## src/rtl/exception_vector_sequencer.sv

```systemverilog
// exception_vector_sequencer: saves EPC, reads the handler byte at the cause's vector and loads PC.
// Defining EXC_CAUSE_REG_EN adds the o_cause and o_exc_lost outputs.
module exception_vector_sequencer #(
    parameter logic [31:0] VEC_OPCODE = 32'd253,
    parameter logic [31:0] VEC_OVF    = 32'd254,
    parameter logic [31:0] VEC_DIV0   = 32'd255,
    parameter int          MEM_LAT    = 1
) (
    input  logic        clk,
    input  logic        rst_n,
    input  logic        i_exc_opcode,
    input  logic        i_exc_ovf,
    input  logic        i_exc_div0,
    input  logic [31:0] i_pc_in,
    input  logic [31:0] i_ext_result,
    output logic        o_ext_sel,
    output logic        o_mem_rd,
    output logic [31:0] o_mem_addr,
    output logic [31:0] o_epc_out,
    output logic        o_epc_write,
    output logic [31:0] o_pc_out,
    output logic        o_pc_write,
`ifdef EXC_CAUSE_REG_EN
    output logic [1:0]  o_cause,
    output logic        o_exc_lost,
`endif
    output logic        o_busy
);
    typedef enum logic [1:0] {S_IDLE, S_SAVE, S_WAIT, S_LOAD} state_t;
    localparam logic [3:0] LAT_M1 = 4'(MEM_LAT - 1);

    state_t      r_state, w_next;
    logic [3:0]  r_cnt;
    logic        w_any, w_accept, w_last;
    logic [1:0]  w_cause;
    logic [31:0] w_vec;

    // Priority opcode > ovf > div0; cause code doubles as vector selector.
    assign w_any    = i_exc_opcode | i_exc_ovf | i_exc_div0;
    assign w_accept = (r_state == S_IDLE) && w_any;
    assign w_last   = (r_state == S_WAIT) && (r_cnt == 4'd0);
    assign w_cause  = i_exc_opcode ? 2'd1 : i_exc_ovf ? 2'd2 : 2'd3;
    assign w_vec    = i_exc_opcode ? VEC_OPCODE : i_exc_ovf ? VEC_OVF : VEC_DIV0;

    always_ff @(posedge clk or negedge rst_n) begin
        if (!rst_n) r_state <= S_IDLE;
        else        r_state <= w_next;
    end

    always_comb begin
        w_next = (r_state == S_IDLE) ? (w_any ? S_SAVE : S_IDLE) :
                 (r_state == S_SAVE) ? S_WAIT :
                 (r_state == S_WAIT) ? (w_last ? S_LOAD : S_WAIT) : S_IDLE;
    end

    always_comb begin
        o_busy      = r_state != S_IDLE;
        o_ext_sel   = o_busy;
        o_epc_write = r_state == S_SAVE;
        o_mem_rd    = (r_state == S_SAVE) || (r_state == S_WAIT);
        o_pc_write  = r_state == S_LOAD;
    end

    always_ff @(posedge clk or negedge rst_n) begin
        if (!rst_n) begin
            r_cnt      <= 4'd0;
            o_epc_out  <= 32'd0;
            o_mem_addr <= 32'd0;
            o_pc_out   <= 32'd0;
        end else begin
            if (w_accept) begin
                o_epc_out  <= i_pc_in - 32'd4;
                o_mem_addr <= w_vec;
            end
            if (r_state == S_SAVE)
                r_cnt <= LAT_M1;
            else if (r_state == S_WAIT && !w_last)
                r_cnt <= r_cnt - 4'd1;
            if (w_last)
                o_pc_out <= i_ext_result;
        end
    end

`ifdef EXC_CAUSE_REG_EN
    always_ff @(posedge clk or negedge rst_n) begin
        if (!rst_n) begin
            o_cause    <= 2'd0;
            o_exc_lost <= 1'b0;
        end else begin
            if (w_accept)
                o_cause <= w_cause;
            if (o_busy && w_any)
                o_exc_lost <= 1'b1;
        end
    end
`endif
endmodule

```

## config.mk

```make
export PLATFORM = ihp-sg13g2
export DESIGN_NAME = exception_vector_sequencer
export DESIGN_NICKNAME = d
export VERILOG_FILES = /design/src/rtl/exception_vector_sequencer.sv
export SDC_FILE = /design/constraint.sdc
export NUM_CORES = 1
export LEC_CHECK = 0
export BUFFER_PORTS_ARGS = -buffer_cell sg13g2_buf_4
export CAP_MARGIN = 20
export CORE_UTILIZATION = 48
export DETAILED_ROUTE_END_ITERATION = 10
export HOLD_SLACK_MARGIN = 0.02
export PLACE_DENSITY = 0.81
export SYNTH_ARGS = -nofsm -noshare
export SYNTH_HDL_FRONTEND = slang
export SYNTH_SLANG_ARGS = --single-unit
```

## constraint.sdc

```tcl
create_clock -name clk -period 1.3 [get_ports clk]
set_input_delay 0.195 -clock clk [delete_from_list [all_inputs] [get_ports clk]]
set_output_delay 0.195 -clock clk [all_outputs]
set_load 0.02 [all_outputs]
```

* Yosys cells after proc, flatten, opt, wreduce, memory -nomap -nowiden
Index checks and enable logic that the tools add are counted.
** Storage, ports and cells
- Flip-flop bits (word level) :: 102
- Latch bits :: 0
- RAM bits :: 0
- Bits in read-only memories :: 0
- Input bits :: 69
- Output and inout bits :: 101
- Logic and storage cells :: 30
- Memories kept :: 0
** Operators by class
- $add $sub $neg :: 2
- Multiply operators :: 0
- Divide/modulo/power cells :: 0
- Order comparisons :: 0
- Equality and inequality tests :: 3
- Shift operators :: 0
- Mux-type cells :: 9
- Bitwise operators :: 2
- Reduce and logical (&&, ||, !) cells :: 9
** Operator list (count)
- $sub 32x3->32 const B :: 1
- $mux 2 :: 4
- $mux 4 :: 2
- $eq 2x2->1 const B :: 2
- $logic_not 4->1 :: 1
- $reduce_bool 2->1 :: 2
- $sub 4x1->4 const B :: 1
- $logic_and 1x1->1 :: 3
- $mux 1 :: 3
- $eq 2x1->1 const B :: 1
- $logic_not 2->1 :: 1
- $or 1x1->1 :: 2
- $logic_not 1->1 :: 1
- $logic_or 1x1->1 :: 1

* Depth between registers and ports, before layout
Gate-level depths: netlist (run 1).
- Depth in word-level cells :: 6
- Depth in mapped cells :: 7
- Depth with buffers taken out :: 5

* Least setup slack after synthesis (run 1)
OpenSTA, ideal clock, no wires.
- Path type :: input to register
- From :: input i_pc_in[4]
- To :: register o_epc_out[31]
- Library setup time :: 0.126 ns
- Data arrival time :: 1.109 ns
- Setup slack :: 0.064 ns
- Stages on the path :: 7
- Path buffers :: 2
- Path through :: or4_1 > or4_1 > buf_2 > buf_8 > nor4_2 > xnor2_1 > o21ai_1
** On the way
- Cells in the longest elaborated chain, start to end :: 1
** Ends and longest elaborated chain
- from (decl) :: RTL line 14 : input logic [31:0] i_pc_in,
- $sub 32x3->32 :: RTL line 72 : o_epc_out <= i_pc_in - 32'd4;
- to (signal assigned) :: RTL line 72
- to (decl) :: RTL line 19 : output logic [31:0] o_epc_out,
No other way between the ends.
A chain may end at the register's enable or synchronous reset.

* Worst setup path after layout (run 1)
- From :: register r_state[0]
- To :: output o_mem_rd
** On the way
- Cells in the longest elaborated chain, start to end :: 2
- Elaborated cells between the ends (all ways) :: 3
** Ends and longest elaborated chain
- from (decl) :: RTL line 32 : state_t r_state, w_next;
- from (signal assigned) :: RTL line 47 : else r_state <= w_next;
- $eq 2x1->1 / $eq 2x2->1 (equally long branches) :: RTL line 60 : o_mem_rd = (r_state == S_SAVE) || (r_state == S_WAIT);
- $logic_or 1x1->1 (*) :: RTL line 60
- to (decl) :: RTL line 17 : output logic o_mem_rd,
Every way passes the cells marked *; elsewhere a longest branch is shown, timed or not.

==> results of run 1 <==
## logic make-up after synthesis
kind of cell	count (synthesis)
flops	73
compound gates	47
xor+xnor	21
simple gates	92
other cells	1
buf+inv	51
mux	34
## synth_stat cells, drive strengths merged (2+ instances only)
master and instances:
a21o 2, a21oi 3, a22oi 4, and2 3, buf 45, dfrbpq 73, inv 6, mux2 34
nand2 29, nand2b 4, nand3 3, nor2 9, nor2b 7, nor3 11, nor4 9, o21ai 37
or2 8, or3 4, or4 3, xnor2 14, xor2 7
## power groups by stage
stage	clock (mW)	sequential (mW)	combinational (mW)
global placement	0	4.88	3.67
global route	1.66	4.97	3.99
finish	1.53	4.87	3.72
CTS	1.56	4.89	3.76
floorplan	0	5.35	1.27
detailed placement	0	4.90	3.74
## sequential cells by signal, indices dropped and copies added (netlist names)
name	count
o_mem_addr	3
o_pc_out	32
r_state	2
r_cnt	4
o_epc_out	32
## layout make-up
cell class              instances  area [sq um]  share of cell area, %
clock buffers                  17           392                   4.32
flip-flops and latches         73          3580                   39.4
inverters                       6          32.7                  0.360
clock inverters                 7          38.1                  0.420
tie cells                      24           174                   1.92
repair buffers                195          2570                   28.4
multi-input cells             194          2290                   25.2
## worst max-delay path: cells and delay by family (launching register included)
family    cells  cell delay, ns
buf+inv       2            0.30
flops         1            0.19
xor+xnor      1            0.17
## per-stage QoR
stage | power, mW | TNS [ns] | instances | hold WS, ns | area [sq um]
floorplan | 6.62 | 0 | 342 | 0.267 | 6430
global placement | 8.55 | -0.0171 | 488 | 0.275 | 8590
detailed placement | 8.64 | -0.241 | 488 | 0.282 | 8590
CTS | 10.2 | 0 | 513 | 0.0395 | 9040
global route | 10.6 | 0 | 516 | 0.0241 | 9080
finish | 10.1 | 0 | 516 | 0.0536 | 9080
## layer usage
metal / up-vias / GRT usage, % / routed length (um)
Metal1: 1490 / - / -
Metal2: 1249 / 22.6 / 7730
Metal3: 31 / 14.0 / 6640
Metal4: 0 / 0 / 150
Metal5: - / 0 / 0
## how the worst max path moves through the flow
stage | startpoint | end | depth (start not counted) | slack (ns)
5_1_grt | r_cnt[1] | o_pc_out[3] | 7 | 0.005
6_report | r_state[0] | o_mem_rd | 3 | 0.11
3_3_place_gp | i_pc_in[4] | o_epc_out[14] | 7 | -0.01
4_1_cts | r_state[0] | o_mem_rd | 3 | 0.08
3_5_place_dp | i_pc_in[4] | o_epc_out[14] | 7 | -0.05
2_1_floorplan | i_pc_in[4] | o_epc_out[31] | 7 | 0.06
## timing repair
action	in CTS	in global routing
endpoints found under the hold margin	1	2
resized for setup	0	0
setup endpoints to repair	0	1
setup buffers	0	1
hold buffers	1	2
==> results_dict.tcl, run 1 <==
set metrics [dict create \
    worstHoldPathType "primary input to flip-flop" \
    final_util_pct 72.8 \
    p_leak_nw 300 \
    synthTopCellsByArea "dfrbpq_1, mux2_1, o21ai_1, buf_1, nand2_1" \
    drv_slew 0 \
    first_iter_violations 113 \
    yosys.cell_types.count 30 \
    portBuffers 145 \
    seq_power_share_pct 48.1 \
    max_slew.worst_pin.slew_ns 0.231 \
    layout_commonest_cell "buf_4" \
    synth_warnings 1 \
    cp-start-kind "flip-flop" \
    rsz0062_at_grt "no" \
    crit_required_ns 1.11 \
    fin_worst_skew_ns 0.00228 \
    synth_compound_area_share_pct 7.13 \
    hold_viol_final 0 \
    worstPathArrival_ns 0.99 \
    vias 2770 \
    cts_buffers 17 \
    diodes 0 \
    fillers 517 \
    syn2layout_area_growth_pct 45.0 \
    max_freq_mhz 842 \
    grt_overflow 0 \
    setup_viol 0 \
    violations "fanout limit" \
    fp.dieArea_sq_mm 0.0223 \
    drive_gt1_share_pct 36.2 \
    finalCriticalPeriod_ns 1.19 \
    hpwl_um 12100 \
    power_frac_clock_pct 15.1 \
    first_global_vias 2987 \
    crit_fanout 8 \
    yosysTopAreaCellShare_pct 57.1 \
    synth_cells 319 \
    gp_congestion 0.573 \
    synth_comb_area_leader "simple AND/OR/NAND/NOR gates" \
    cts_tree "built" \
    tap_cells 0 \
    clk_latency_ns 0.33 \
    grt_max_degree 17 \
    status "complete, but fails checks" \
    viasPerCell 5.37 \
    drc_errors 0 \
    timing.final.crit_share_pct 91.4 \
    switching_power_mw 2.73 \
    start_util_pct 50.2 \
    dieWidth_um 149 \
    postRouteAntennaNets 0 \
    hold_depth 2 \
    rrSetupSlack_ns 0.11 \
    clock_path_buffers 2 \
    htreeDepth 4 \
    cts.sinks 73 \
    synth_simple_gate_area_share_pct 14.8 \
    reg2regPathDepth 7 \
    dp_slack_ns -0.0505 \
    core-area_sq_mm 0.0125 \
    ys_ff_latch 73 \
    irDropWorstVdd_mv 11.8 \
    routedWlPerCell_um 28.1 \
    yosysSeqAreaShare_pct 57.1 \
    fin_nets 580 \
    placementRows 29 \
    p_sw_share_pct 26.9 \
    synth_mux_area_share_pct 9.86 \
    hold_end "o_pc_out[16]" \
    crit_slowest_cell "dfrbpq_1" \
    grt_pass1_wl_um 21700 \
    synth_ff_type "dfrbpq_1" \
    synth_xor_area_share_pct 4.87 \
    synth_area_sq_mm 0.00626 \
    combPwrFrac_pct 36.8 \
    p_int_mw 7.40 \
    final_cell_mix "buf_4, dfrbpq_1, o21ai_1, mux2_1, buf_1" \
    endpoint_kind "primary output" \
    yosys.area.top_type "dfrbpq_1" \
    worst_hold_startpoint "i_ext_result[16]" \
    r2r-start "r_cnt[1]" \
    crit_path_cell_trace "buf_1, xor2_1, buf_4" \
    drv_cap 0 \
    avgSynthCellArea_sq_um 19.6 \
    relSlewSlack_pct 90.8 \
    cts_root_buffer "buf_4" \
    die-height_um 149 \
    pin_count 170 \
    setup_ws_ns 0.112 \
    drv_fanout 1 \
    drtPass1Iterations 4 \
    grt_use_total_pct 8.90 \
    clk_pin_slew_ns 0.03 \
    power_density_mw_per_mm2 1120 \
    reg2reg_to "o_pc_out[29]" \
    critical_path_class "flip-flop to primary output" \
    routed_wirelength_um 14500 \
    antenna_found_initial 0 \
    cpPeakStageDelay_ns 0.19 \
]
Power figures use the tool's default switching activity.
==> run 2: changes to the inputs <==
--- a/config.mk
+++ b/config.mk
@@ -5,12 +5,13 @@
 export SDC_FILE = /design/constraint.sdc
 export NUM_CORES = 1
 export LEC_CHECK = 0
+export ABC_AREA = 1
 export BUFFER_PORTS_ARGS = -buffer_cell sg13g2_buf_4
 export CAP_MARGIN = 20
 export CORE_UTILIZATION = 48
 export DETAILED_ROUTE_END_ITERATION = 10
 export HOLD_SLACK_MARGIN = 0.02
-export PLACE_DENSITY = 0.81
+export PLACE_DENSITY = 0.82
 export SYNTH_ARGS = -nofsm -noshare
 export SYNTH_HDL_FRONTEND = slang
 export SYNTH_SLANG_ARGS = --single-unit
==> results_dict.tcl, run 2 <==
set metrics [dict create \
    status "complete, but fails checks" \
    violations "fanout limit, setup timing" \
    grt_overflow 0 \
    synth_cells 334 \
    irDropWorstVdd_mv 12.4 \
    final_util_pct 74.5 \
    dieWidth_um 148 \
    dp_slack_ns -0.392 \
    total_power_mw 10.0 \
    fp.dieArea_sq_mm 0.0218 \
    hold_end "o_epc_out[17]" \
    layout_commonest_cell "buf_4" \
    drv_fanout 1 \
    p_int_mw 7.32 \
    cts.sinks 73 \
    yosysTopAreaCellShare_pct 58.9 \
    gp_congestion 0.536 \
    reg.largest.list "o_epc_out x32, o_pc_out x32, r_cnt x4" \
    final_cell_mix "buf_4, dfrbpq_1, buf_1, inv_1, nand2_1" \
    rsz0062_at_grt "yes" \
    timing.final.crit_share_pct 105 \
    yosys.cell_types.count 21 \
    cp-start-kind "primary input" \
    relSlewSlack_pct 89.3 \
    power_frac_clock_pct 15.5 \
    antenna_found_initial 0 \
    synth_xor_area_share_pct 1.19 \
    cts_root_buffer "buf_4" \
    synth_area_sq_mm 0.00608 \
    switching_power_mw 2.68 \
    ys_ff_latch 73 \
    setup_viol 7 \
    max_slew.worst_pin.slew_ns 0.269 \
    routed_wirelength_um 14600 \
    portBuffers 145 \
    first_global_vias 3035 \
    core-area_sq_mm 0.0123 \
    worst_hold_startpoint "i_pc_in[17]" \
    drive_gt1_share_pct 36.1 \
    critical_path_class "primary input to flip-flop" \
    grt_max_degree 17 \
    pin_count 170 \
    avgSynthCellArea_sq_um 18.2 \
    yosys.area.top_type "dfrbpq_1" \
    hold_depth 3 \
    drtPass1Iterations 4 \
    grt_use_total_pct 9.06 \
    synth_simple_gate_area_share_pct 12.2 \
    max_freq_mhz 736 \
    r2r-start "r_cnt[0]" \
    worstHoldPathType "primary input to flip-flop" \
    first_iter_violations 207 \
    crit_required_ns 1.51 \
    cts_tree "built" \
    vias 2957 \
    diodes 0 \
    power_density_mw_per_mm2 1090 \
    placementRows 29 \
    reg2regPathDepth 7 \
    drv_cap 0 \
    hpwl_um 12000 \
    fin_worst_skew_ns 0.00283 \
    cts_buffers 17 \
    synth_compound_area_share_pct 9.70 \
    routedWlPerCell_um 26.5 \
    combPwrFrac_pct 36.1 \
    synth_ff_type "dfrbpq_1" \
    synthTopCellsByCount "dfrbpq_1, nand2_1, buf_1" \
    start_util_pct 49.6 \
    htreeDepth 4 \
    clock_path_buffers 2 \
    hold_viol_final 0 \
    fin_nets 615 \
    endpoint_kind "flip-flop" \
    finalCriticalPeriod_ns 1.36 \
    grt_pass1_wl_um 21700 \
    p_sw_share_pct 26.8 \
    reg2reg_to "o_pc_out[27]" \
    drv_slew 0 \
    viasPerCell 5.37 \
    postRouteAntennaNets 0 \
    synth_mux_area_share_pct 10.2 \
    clk_pin_slew_ns 0.03 \
    worstPathArrival_ns 1.57 \
    clk_latency_ns 0.33 \
    synthTopCellsByArea "dfrbpq_1, mux2_1, nand2_1, buf_1, a21oi_1" \
    yosysSeqAreaShare_pct 58.9 \
    hold_slack_ns 0.0443 \
    seq_power_share_pct 48.4 \
    die-height_um 148 \
    synth_comb_area_leader "simple AND/OR/NAND/NOR gates" \
    rrSetupSlack_ns 0.15 \
    synth.most_common_cell "dfrbpq_1" \
    drc_errors 0 \
    tap_cells 0 \
    synth_warnings 1 \
    syn2layout_area_growth_pct 50.4 \
    finalSetupTns_ns -0.255 \
    crit_fanout 3 \
    p_leak_nw 279 \
    setup_ws_ns -0.0585 \
]
[run 2: worst max-delay path by stage]
stage                     from       endpoint  slack, ns  cells past startpoint
floorplan           i_pc_in[3]  o_epc_out[27]      -0.26                     10
global placement    i_pc_in[3]  o_epc_out[31]      -0.24                     13
detailed placement  i_pc_in[3]  o_epc_out[31]      -0.39                     13
CTS                 i_pc_in[3]  o_epc_out[31]      -0.01                     14
global route        i_pc_in[3]  o_epc_out[25]      -0.15                     16
finish              i_pc_in[3]  o_epc_out[25]      -0.06                     16
[run 2: final cells by class]
cell class / count / area, sq um
fillers: 516 / 3120
multi-input cells: 187 / 2090
clock inverters: 7 / 38.1
inverters: 33 / 185
flip-flops and latches: 73 / 3580
repair buffers: 210 / 2680
clock buffers: 17 / 392
tie cells: 24 / 174
[run 2: power by group through the flow]
stage	combinational, mW	clock, mW	sequential, mW
finish	3.61	1.55	4.84
global route	3.87	1.67	4.92
CTS	3.64	1.58	4.85
detailed placement	3.60	0	4.87
global placement	3.56	0	4.83
floorplan	1.23	0	5.33
[run 2: worst max-delay path: stages]
cell      delay, ns
buf_16         0.06
nor2_2         0.06
nand4_1        0.10
buf_2          0.11
nor3_2         0.08
nand4_1        0.17
nor3_2         0.13
buf_1          0.10
buf_2          0.08
nand2_2        0.05
nor2_2         0.06
nand2_2        0.06
nor2_2         0.11
nand2b_1       0.10
nand2_1        0.05
a21oi_1        0.05
[run 2: what timing repair did]
action	in CTS	in global routing
setup endpoints to repair	3	17
hold buffers	1	1
pin swaps	1	8
endpoints found under the hold margin	1	1
setup buffers	1	5
resized for setup	5	14
gates cloned	0	0
[run 2: cells by family (layout without fill, tap and decap cells)]
group | after synthesis | count (layout)
mux | 34 | 34
other cells | 1 | 24
flops | 73 | 73
xor+xnor | 5 | 5
compound gates | 57 | 57
buf+inv | 73 | 267
simple gates | 91 | 91
[run 2: per-stage QoR]
stage               cell area [sq um]  instances
floorplan                        6270        357
global placement                 8540        521
detailed placement               8540        521
CTS                              9050        547
global route                     9140        551
finish                           9140        551
[run 2: metal layers]
layer   GRT usage, %  vias up  wire length, um
Metal1             -     1542                -
Metal2          25.0     1345             8480
Metal3          12.7       70             5720
Metal4             0        0              422
Metal5             0        -                0
==> run 3: changes to the inputs <==
--- a/config.mk
+++ b/config.mk
@@ -7,7 +7,7 @@
 export LEC_CHECK = 0
 export ABC_AREA = 1
 export BUFFER_PORTS_ARGS = -buffer_cell sg13g2_buf_4
-export CAP_MARGIN = 20
+export CAP_MARGIN = 10
 export CORE_UTILIZATION = 48
 export DETAILED_ROUTE_END_ITERATION = 10
 export HOLD_SLACK_MARGIN = 0.02
==> constraint.sdc (replaced) <==
create_clock -name clk -period 1.4 [get_ports clk]
set_input_delay 0.21 -clock clk [delete_from_list [all_inputs] [get_ports clk]]
set_output_delay 0.21 -clock clk [all_outputs]
set_load 0.02 [all_outputs]
==> results_dict.tcl, run 3 (synthesis results as in run 2) <==
set metrics [dict create \
    status "complete, but fails checks" \
    violations "fanout limit" \
    diodes 0 \
    routedWlPerCell_um 26.5 \
    reg.largest.list "o_epc_out x32, o_pc_out x32, r_cnt x4" \
    p_sw_share_pct 26.6 \
    relSlewSlack_pct 88.8 \
    grt_busiest_layer "Metal2" \
    clk_pin_slew_ns 0.03 \
    r2r-start "r_state[0]" \
    irDropWorstVdd_mv 9.21 \
    hpwl_um 12000 \
    htreeDepth 4 \
    clock_path_buffers 2 \
    seq_power_share_pct 48.3 \
    finalCriticalPeriod_ns 1.32 \
    worstHoldPathType "primary input to flip-flop" \
    reg2reg_to "o_pc_out[24]" \
    cts_buffers 17 \
    pin_count 170 \
    fp.dieArea_sq_mm 0.0218 \
    cts_tree "built" \
    crit_slowest_cell "nand3_1" \
    gp_congestion 0.567 \
    drive_gt1_share_pct 34.2 \
    die-height_um 148 \
    path_delay_family "simple AND/OR/NAND/NOR gates" \
    syn2layout_area_growth_pct 47.7 \
    timing.final.crit_share_pct 93.9 \
    drtPass1Iterations 4 \
    cts_root_buffer "buf_4" \
    core-area_sq_mm 0.0123 \
    cpPeakStageDelay_ns 0.16 \
    drc_errors 0 \
    placementRows 29 \
    metal3_usage_pct 12.1 \
    postRouteAntennaNets 0 \
    crit_fanout 3 \
    rrSetupSlack_ns 0.17 \
    grt_pass1_wl_um 21800 \
    crit_path_cell_trace "buf_4, nor2_2, nand4_1, buf_2, nor3_2, nand4_1, nor3_2, nand3_1, nor3_2, buf_1, nand2_1, nand2_1, nand3_1, nand2_1" \
    p_leak_nw 289 \
    combPwrFrac_pct 36.2 \
    max_freq_mhz 760 \
    drv_cap 0 \
    first_iter_violations 208 \
    setup_ws_ns 0.0847 \
    power_frac_clock_pct 15.5 \
    tap_cells 0 \
    setup_viol 0 \
    path_depth 14 \
    fin_worst_skew_ns 0.00378 \
    vias 2930 \
    layout_commonest_cell "buf_4" \
    crit_required_ns 1.61 \
    worstPathArrival_ns 1.52 \
    antenna_found_initial 0 \
    portBuffers 145 \
    switching_power_mw 2.47 \
    dp_slack_ns -0.218 \
    cts.sinks 73 \
    final_cell_mix "buf_4, dfrbpq_1, nand2_1, buf_1, inv_1" \
    power_density_mw_per_mm2 1030 \
    max_slew.worst_pin.slew_ns 0.281 \
    cp-start-kind "primary input" \
    hold_viol_final 0 \
    critical_path_class "primary input to flip-flop" \
    worstSetupEndpoint "o_epc_out[31]" \
    routed_wirelength_um 14400 \
    gr-usage-metal2_pct 25.2 \
    fin_nets 605 \
    grt_max_degree 17 \
    clk_latency_ns 0.32 \
    endpoint_kind "flip-flop" \
    use_metal4_pct 0.551 \
    grt_use_total_pct 9.06 \
    dieWidth_um 148 \
    viasPerCell 5.42 \
    p_int_mw 6.81 \
    crit_start "i_pc_in[3]" \
    drv_slew 0 \
    drv_fanout 1 \
    hold_slack_ns 0.0678 \
    reg2regPathDepth 6 \
    critPathBufInv 3 \
    grt_overflow 0 \
    start_util_pct 49.6 \
    first_global_vias 3023 \
]
## run 3: worst min-delay path by stage
stage | end | cells after the start | slack [ns] | start
final | o_epc_out[29] | 3 | 0.07 | i_pc_in[29]
after floorplan | r_cnt[0] | 2 | 0.28 | r_cnt[0]
after global placement | o_epc_out[3] | 2 | 0.28 | o_epc_out[3]
after detailed placement | o_epc_out[5] | 2 | 0.29 | o_epc_out[5]
after global routing | o_epc_out[29] | 3 | 0.04 | i_pc_in[29]
after CTS | o_mem_addr[0] | 2 | 0.03 | i_exc_ovf
## run 3: power by group through the flow
stage          registers, mW  clock network [mW]  logic (mW)
2_1_floorplan           4.95                   0        1.14
3_3_place_gp            4.49                   0        3.32
3_5_place_dp            4.52                   0        3.38
4_1_cts                 4.50                1.47        3.40
5_1_grt                 4.57                1.56        3.59
6_report                4.48                1.44        3.36
## run 3: tightest hold or removal path: stages
cell,delay (ns)
buf_4,0.06
nand2_1,0.04
a22oi_1,0.04
## run 3: layer usage
layer,wire length (um),vias up
Metal1,-,1518
Metal2,8300,1336
Metal3,5530,76
Metal4,532,0
Metal5,0,-
## run 3: stage by stage
step / power (mW) / setup TNS, ns / instances / cell area [sq um] / utilization, %
finish: 9.28 / 0 / 541 / 8970 / 73.2
global route: 9.72 / -0.106 / 541 / 8970 / 73.2
CTS: 9.38 / 0 / 537 / 8930 / 72.8
detailed placement: 7.90 / -2.66 / 513 / 8500 / 69.3
global placement: 7.81 / -1.49 / 513 / 8500 / 69.3
floorplan: 6.09 / -1.20 / 357 / 6260 / -
## run 3: cell type report
type / count / area [sq um]
fillers: 525 / 3290
tie cells: 24 / 174
inverters: 33 / 181
clock inverters: 7 / 38.1
flip-flops and latches: 73 / 3580
clock buffers: 17 / 392
repair buffers: 200 / 2570
multi-input cells: 187 / 2040
## run 3: what timing repair did
action | CTS | global route
setup endpoints to repair | 0 | 5
endpoints found under the hold margin | 0 | 1
setup buffers | 0 | 3
hold buffers | 0 | 1
gates resized for setup | 0 | 2
